`config.mk`:
```
export PLATFORM = ihp-sg13g2
export DESIGN_NAME = bcd_line_formatter
export DESIGN_NICKNAME = d
export VERILOG_FILES = /design/src/rtl/bcd_line_formatter.sv
export SDC_FILE = /design/constraint.sdc
export NUM_CORES = 1
export LEC_CHECK = 0
export ABC_AREA = 1
export BUFFER_PORTS_ARGS = -buffer_cell sg13g2_buf_2
export CORE_MARGIN = 20
export CORE_UTILIZATION = 50
export DETAILED_ROUTE_END_ITERATION = 10
export GPL_TIMING_DRIVEN = 0
export PLACE_DENSITY_LB_ADDON = 0.25
export SETUP_SLACK_MARGIN = 0.15
export SLEW_MARGIN = 20
export SYNTH_ARGS = -nofsm -noshare
export SYNTH_HDL_FRONTEND = slang
export SYNTH_SLANG_ARGS = --single-unit
```
`constraint.sdc`:
```
create_clock -name clock -period 3.6 [get_ports clock]
set_input_delay 0.72 -clock clock [delete_from_list [all_inputs] [get_ports clock]]
set_output_delay 0.72 -clock clock [all_outputs]
set_load 0.01 [all_outputs]
```
`src/rtl/bcd_line_formatter.sv`:
```
// Serialises a latched BCD reading into an ASCII line (digits, optional '.', CR, LF),
// handing one byte at a time to a UART transmitter via a start/busy handshake.
module bcd_line_formatter #(
  parameter int unsigned NUMBER_OF_NYBBLES      = 8,
  parameter int unsigned DP_POSITION            = 0,
  parameter int unsigned SUPPRESS_LEADING_ZEROS = 1
) (
  input  logic                           clock,
  input  logic                           reset,
  input  logic [4*NUMBER_OF_NYBBLES-1:0] bcd,
  input  logic                           bcd_valid,
  input  logic                           uart_busy,
  output logic                           start_uart_transfer,
  output logic [7:0]                     byte_to_send,
  output logic                           busy,
  output logic                           dropped
);

  localparam int unsigned HasDp    = (DP_POSITION > 0) ? 1 : 0;
  localparam int unsigned NumSlots = NUMBER_OF_NYBBLES + HasDp + 2;
  localparam int unsigned IdxW     = $clog2(NumSlots);
  localparam int unsigned Forced   = (DP_POSITION > 0) ? NUMBER_OF_NYBBLES - DP_POSITION - 1
                                                       : NUMBER_OF_NYBBLES - 1;

  localparam logic [IdxW-1:0] DpSlot     = IdxW'(NUMBER_OF_NYBBLES - DP_POSITION);
  localparam logic [IdxW-1:0] CrSlot     = IdxW'(NUMBER_OF_NYBBLES + HasDp);
  localparam logic [IdxW-1:0] LfSlot     = IdxW'(NUMBER_OF_NYBBLES + HasDp + 1);
  localparam logic [IdxW-1:0] ForcedIdx  = IdxW'(Forced);

  typedef enum logic [2:0] {StIdle, StPrep, StStrobe, StGuard, StWait} state_e;

  state_e                         state_q, state_d;
  logic [IdxW-1:0]                idx_q, idx_d;
  logic [4*NUMBER_OF_NYBBLES-1:0] shadow_q, shadow_d;
  logic                           leading_q, leading_d;
  logic [7:0]                     byte_q, byte_d;
  logic                           start_q, start_d;
  logic                           dropped_q, dropped_d;
  logic                           busy_q, busy_d;

  logic            is_dp, is_cr, is_lf, is_digit, suppress;
  logic [IdxW-1:0] digit_idx;
  logic [3:0]      nyb;
  logic [7:0]      slot_char;

  // Slot decode: digits fill every slot except the '.' slot, then CR, LF.
  always_comb begin
    is_dp     = (HasDp != 0) && (idx_q == DpSlot);
    is_cr     = (idx_q == CrSlot);
    is_lf     = (idx_q == LfSlot);
    is_digit  = !is_dp && !is_cr && !is_lf;
    digit_idx = ((HasDp != 0) && (idx_q > DpSlot)) ? idx_q - 1'b1 : idx_q;
    nyb       = 4'h0;
    for (int k = 0; k < NUMBER_OF_NYBBLES; k++) begin
      if (digit_idx == IdxW'(k)) nyb = shadow_q[4*(NUMBER_OF_NYBBLES-1-k) +: 4];
    end
    suppress = (SUPPRESS_LEADING_ZEROS != 0) && leading_q && is_digit &&
               (nyb == 4'h0) && (digit_idx != ForcedIdx);
    if (is_cr)           slot_char = 8'h0d;
    else if (is_lf)      slot_char = 8'h0a;
    else if (is_dp)      slot_char = 8'h2e;
    else if (nyb > 4'h9) slot_char = 8'h3f;
    else                 slot_char = {4'h3, nyb};
  end

  always_comb begin
    state_d   = state_q;
    idx_d     = idx_q;
    shadow_d  = shadow_q;
    leading_d = leading_q;
    byte_d    = byte_q;
    start_d   = 1'b0;
    dropped_d = bcd_valid && (state_q != StIdle);
    unique case (state_q)
      StIdle: begin
        if (bcd_valid) begin
          shadow_d  = bcd;
          idx_d     = '0;
          leading_d = 1'b1;
          state_d   = StPrep;
        end
      end
      StPrep: begin
        if (suppress) begin
          idx_d = idx_q + 1'b1;
        end else begin
          byte_d  = slot_char;
          state_d = StStrobe;
          if (is_digit) leading_d = 1'b0;
        end
      end
      StStrobe: begin
        if (!uart_busy) begin
          start_d = 1'b1;
          state_d = StGuard;
        end
      end
      // One dead cycle so the transmitter can raise busy before we look at it.
      StGuard: state_d = StWait;
      StWait: begin
        if (!uart_busy) begin
          if (is_lf) begin
            idx_d   = '0;
            state_d = StIdle;
          end else begin
            idx_d   = idx_q + 1'b1;
            state_d = StPrep;
          end
        end
      end
      default: state_d = StIdle;
    endcase
    busy_d = (state_d != StIdle);
  end

  always_ff @(posedge clock) begin
    if (reset) begin
      state_q   <= StIdle;
      idx_q     <= '0;
      shadow_q  <= '0;
      leading_q <= 1'b0;
      byte_q    <= 8'h00;
      start_q   <= 1'b0;
      dropped_q <= 1'b0;
      busy_q    <= 1'b0;
    end else begin
      state_q   <= state_d;
      idx_q     <= idx_d;
      shadow_q  <= shadow_d;
      leading_q <= leading_d;
      byte_q    <= byte_d;
      start_q   <= start_d;
      dropped_q <= dropped_d;
      busy_q    <= busy_d;
    end
  end

  assign start_uart_transfer = start_q;
  assign byte_to_send        = byte_q;
  assign busy                = busy_q;
  assign dropped             = dropped_q;

endmodule

```
Word level (Yosys, flattened, before mapping). Index checks and enable logic that the tools add are counted.

Register bits after elaboration: 51. Bits in latches: 0. Bits in writable memories: 0. ROM bits: 0. Input bits: 36. Output and inout port bits: 11. Logic and storage cells: 77. Memories: 0.

Add/sub/neg operators: 1. Multipliers: 0. Div/mod/pow operators: 0. Order comparisons: 1. Eq/ne operators: 19. Shift-type cells: 0. Multiplexer cells: 27. Bitwise logic cells: 2. Reduce and logical (&&, ||, !) cells: 19.

Operator list (count): $mux W4 (13); $eq A4 B3 Y1 const B (4); $pmux W3 S5 (1); $mux W3 (4); $mux W6 (2); $pmux W4 S3 (1); $ne A2 B2 Y1 const B (5); $reduce_bool A3 Y1 (3); $eq A4 B2 Y1 const B (2); $eq A4 B4 Y1 const B (2); $logic_not A4 Y1 (2); $reduce_and A4 Y1 (2); $eq A3 B2 Y1 const B (2); $logic_and A1 B1 Y1 (5); $mux W1 (5); $add A4 B1 Y4 const B (1); $eq A4 B1 Y1 const B (1); $gt A4 B4 Y1 const B (1); $ne A4 B3 Y1 const B (1); $reduce_and A2 Y1 (2); $eq A3 B1 Y1 const B (1); $eq A3 B3 Y1 const B (1); $logic_not A3 Y1 (1); $logic_not A1 Y1 (2); other kinds (4) (5).

Depth between registers and ports, before layout.
Word-level depth: 15. Depth in mapped cells: 14. Depth with buffers taken out: 14.

Worst setup path after synthesis. No wires, ideal clock.

Path type: input to register. Start: in reset. End: reg idx_q[1] (netlist: digit_idx[1]). Library setup time: 0.120 ns. Data arrival time: 1.366 ns. Required time: 3.480 ns. Slack: 2.114 ns. Cell stages on the path: 6. Buffers on the path: 3. Path through: buf_1 > inv_1 > buf_1 > buf_1 > nand2_1 > nor2b_2.

RTL lines: start: declaration (RTL line 9) `input logic reset,`; end signal: assignment (RTL line 128) `idx_q <= idx_d;`; end: declaration (RTL line 33) `logic [IdxW-1:0] idx_q, idx_d;`.

==> key figures <==
Synth
  – Register bit total from synthesis: 48
  – XOR/XNOR share of the synthesized area: 0%
  – Count of cell types in the netlist: 21
  – Top-area cell type share of the netlist area: 51.0%
  – Post-synthesis cell area: around 4600 µm²
  – Mux share of post-synthesis cell area: 0%
  – Synth warnings: 1
  – Top post-synthesis cells by area: dfrbpq_1, o21ai_1, a21oi_1
  – Gate count of the mapped netlist: around 330
  – Syn Area/Cell: 14.2 µm²
  – Largest area contributor in the netlist: dfrbpq_1
  – Largest family of logic cells by synthesized area: simple AND/OR/NAND/NOR gates
  – Post-synthesis compound-gate area fraction: between 10% and 20%
  – Post-synthesis simple-gate area fraction: between 20% and 30%
  – Register area share after synthesis: about 50%

Die
  – Rows: 24
  – Starting density of the core: between 50% and 60%
  – Die width: about 140 µm
  – I/O pins: 47
  – Die height: about 140 µm
  – Die area: 18,500 µm²
  – Core area: around 8700 µm²
  – Well Taps: 0

Clock network
  – Clk Latency, worst-skew pair: roughly 0.24 ns
  – # H-tree levels: 3
  – Postcts setup bufs: 0
  – CTS clk-pin slew, worst paths: around 0.040 ns
  – Num CTS Buffers: 9
  – CTS tree: done
  – CTS root buf: buf_4
  – Cts repair resizes: 0
  – Hold_buf cts: 0
  – Clock buffer depth: 2
  – CTS Sinks: 48

Detailed routing
  – Routed via count: 2,369
  – Remaining routing DRC violations: 0
  – Post-DRT Antenna Nets: 0
  – Routed WL: 9180 µm
  – DRT Pass-1 Iters: 4
  – WL per Instance: 20.9 µm
  – Vias/cell: 5.40
  – Iter 0 DRT Violations: between 100 and 150

Critical path
  – CP max-delay cell: buf_1
  – CP peak stage delay: about 0.22 ns
  – Critical-path cell list: buf_1 > buf_1 > inv_1 > buf_1 > buf_1 > buf_1 > buf_1 > o21ai_1 > a21oi_1
  – Worst R2R Setup Slack: ~2.1 ns
  – WS Path Type: in -> reg
  – Reg2Reg Depth: 13
  – CP arrival: ~1.9 ns
  – CP top delay family: buffers and inverters
  – CP Max Fanout: 8
  – Buf/Inv on CP: 7
  – Worst R2R Start: digit_idx[2]$_SDFFE_PP0P_
  – Most used cell, CP: buf_1
  – CP Capture Type: flop
  – FF-to-FF End: digit_idx[2]$_SDFFE_PP0P_
  – Critical Path RT: roughly 3.7 ns
  – CP Launch Type: input port

Placed design
  – Dpl hpwl: 7510 µm
  – Area after DPL: around 5500 µm²
  – PortBufs: 43
  – Placed Cells: 430
  – Placer Congestion: between 0.5 and 0.6

Worst hold path
  – HP Start: shadow_q[10]$_SDFFE_PP0P_
  – Endpoint, Worst Hold: shadow_q[10]$_SDFFE_PP0P_
  – Hold path depth: 2
  – Type of the tightest min-delay check: reg -> reg

Timing
  – Fin crit share: 48.7%
  – Setup TNS Final: 0 ns
  – Max-fanout violation count: 0
  – Final setup viols: 0
  – Worst-Margin Slew: between 0.2 and 0.25 ns
  – RSZ-0062 raised after global routing: no
  – Final clock skew: ~0.0065 ns
  – Slew headroom: roughly 92%
  – Slew Viols, Final: 0
  – Final Hold Fails: 0
  – Fmax: roughly 570 MHz
  – Final min period: approximately 1.8 ns
  – Hold slack: approximately 0.3 ns

Layout
  – Fraction of layout cells with a size suffix above 1: 18.5%
  – Fillcell total: a little under 500
  – FF/Latch Area: 2350 µm²
  – Final net count: ~480
  – Diode count: 0
  – Most common cell after layout, fill and taps aside: o21ai_1
  – Core Util, Final: 64.4%
  – Synthesis-to-layout area growth: 21.0%
  – Fin cells: between 400 and 500
  – Final instance area: about 5600 µm²
  – Multi-input logic area: approximately 1900 µm²
  – Most frequent cells in the layout: o21ai_1, dfrbpq_1, tiehi, inv_1, buf_2

Global route
  – Via count of the first global-routing pass: 2,379
  – Gr usage total: around 7.3%
  – Overflow after GRT: 0
  – Largest net degree at the start of global routing: 9
  – First-pass GRT wire length: around 15,000 µm
  – Initial antenna violation count: 0

Run
  – Max cap viols: 0

Power
  – P_leak: ~210 nW
  – Peak supply drop: roughly 2.5 mV
  – Pwr dens: around 240 nW/µm²

Status
  – Status: completed
-- registers in the layout, summed over array words and instances (netlist names) --
signal	cells
busy	1
byte_to_send	5
leading_q	1
state_q	3
start_uart_transfer	1
digit_idx	4
dropped	1
shadow_q	32
-- tightest hold or removal path: stages, from the launching register on --
cell and delay (ns):
dfrbpq_1 0.17, inv_1 0.04, a21oi_1 0.06
-- per-layer routing --
metal   track usage (%)  wire length, µm  vias to the layer above
Metal1                -                -                     1264
Metal2             19.3             4830                     1024
Metal4            0.362              593                        2
Metal5                0                3                        -
Metal3             10.7             3750                       79
-- how the worst max path moves through the flow --
| stage | start | end | slack (ns) | depth (start not counted) |
|---|---|---|---|---|
| floorplan | reset | digit_idx[1]$_SDFFE_PP0P_ | 2.11 | 6 |
| global placement | reset | shadow_q[29]$_SDFFE_PP0P_ | 1.91 | 6 |
| detailed placement | reset | shadow_q[28]$_SDFFE_PP0P_ | 1.64 | 9 |
| CTS | reset | shadow_q[28]$_SDFFE_PP0P_ | 1.88 | 9 |
| global route | reset | shadow_q[28]$_SDFFE_PP0P_ | 1.77 | 9 |
| finish | reset | shadow_q[28]$_SDFFE_PP0P_ | 1.85 | 9 |
-- through the flow --
stage / setup slack [ns] / total power [mW]
detailed placement: 1.64 / 1.16
finish: 1.85 / 1.36
floorplan: 2.11 / 1.07
global placement: 1.91 / 1.14
CTS: 1.88 / 1.37
global route: 1.77 / 1.43
-- where the power goes --
group	switching (mW)	internal (mW)
Sequential	0.0337	0.825
Combinational	0.189	0.111
Clock	0.112	0.0919
Total	0.335	1.03
-- cell type report --
| type | count | area share [%] |
|---|---|---|
| plain buffers | 15 | 1.98 |
| repair buffers | 57 | 8.80 |
| tie cells | 50 | 6.50 |
| inverters | 48 | 4.87 |
| clock buffers | 9 | 2.34 |
| multi-input cells | 212 | 33.4 |
| flip-flops and latches | 48 | 42.1 |
-- cells by family (layout without fill, tap and decap cells) --
family                 after synthesis  count (layout)
AND/OR/NAND/NOR                    120             120
buffers and inverters               63             129
flip-flops                          48              48
other                                2              50
AO/OA/AOI/OAI                       92              92
-- cell usage after synthesis (all sizes together) --
master and number:
dfrbpq 48, buf 15, tielo 1, nand3b 1, nand2 51, o21ai 49, nand3 20, a21oi 42
nor3 6, nor2b 8, tiehi 1, a22oi 1, inv 48, nor2 34
Note: power is estimated with default switching activity, not from simulation.
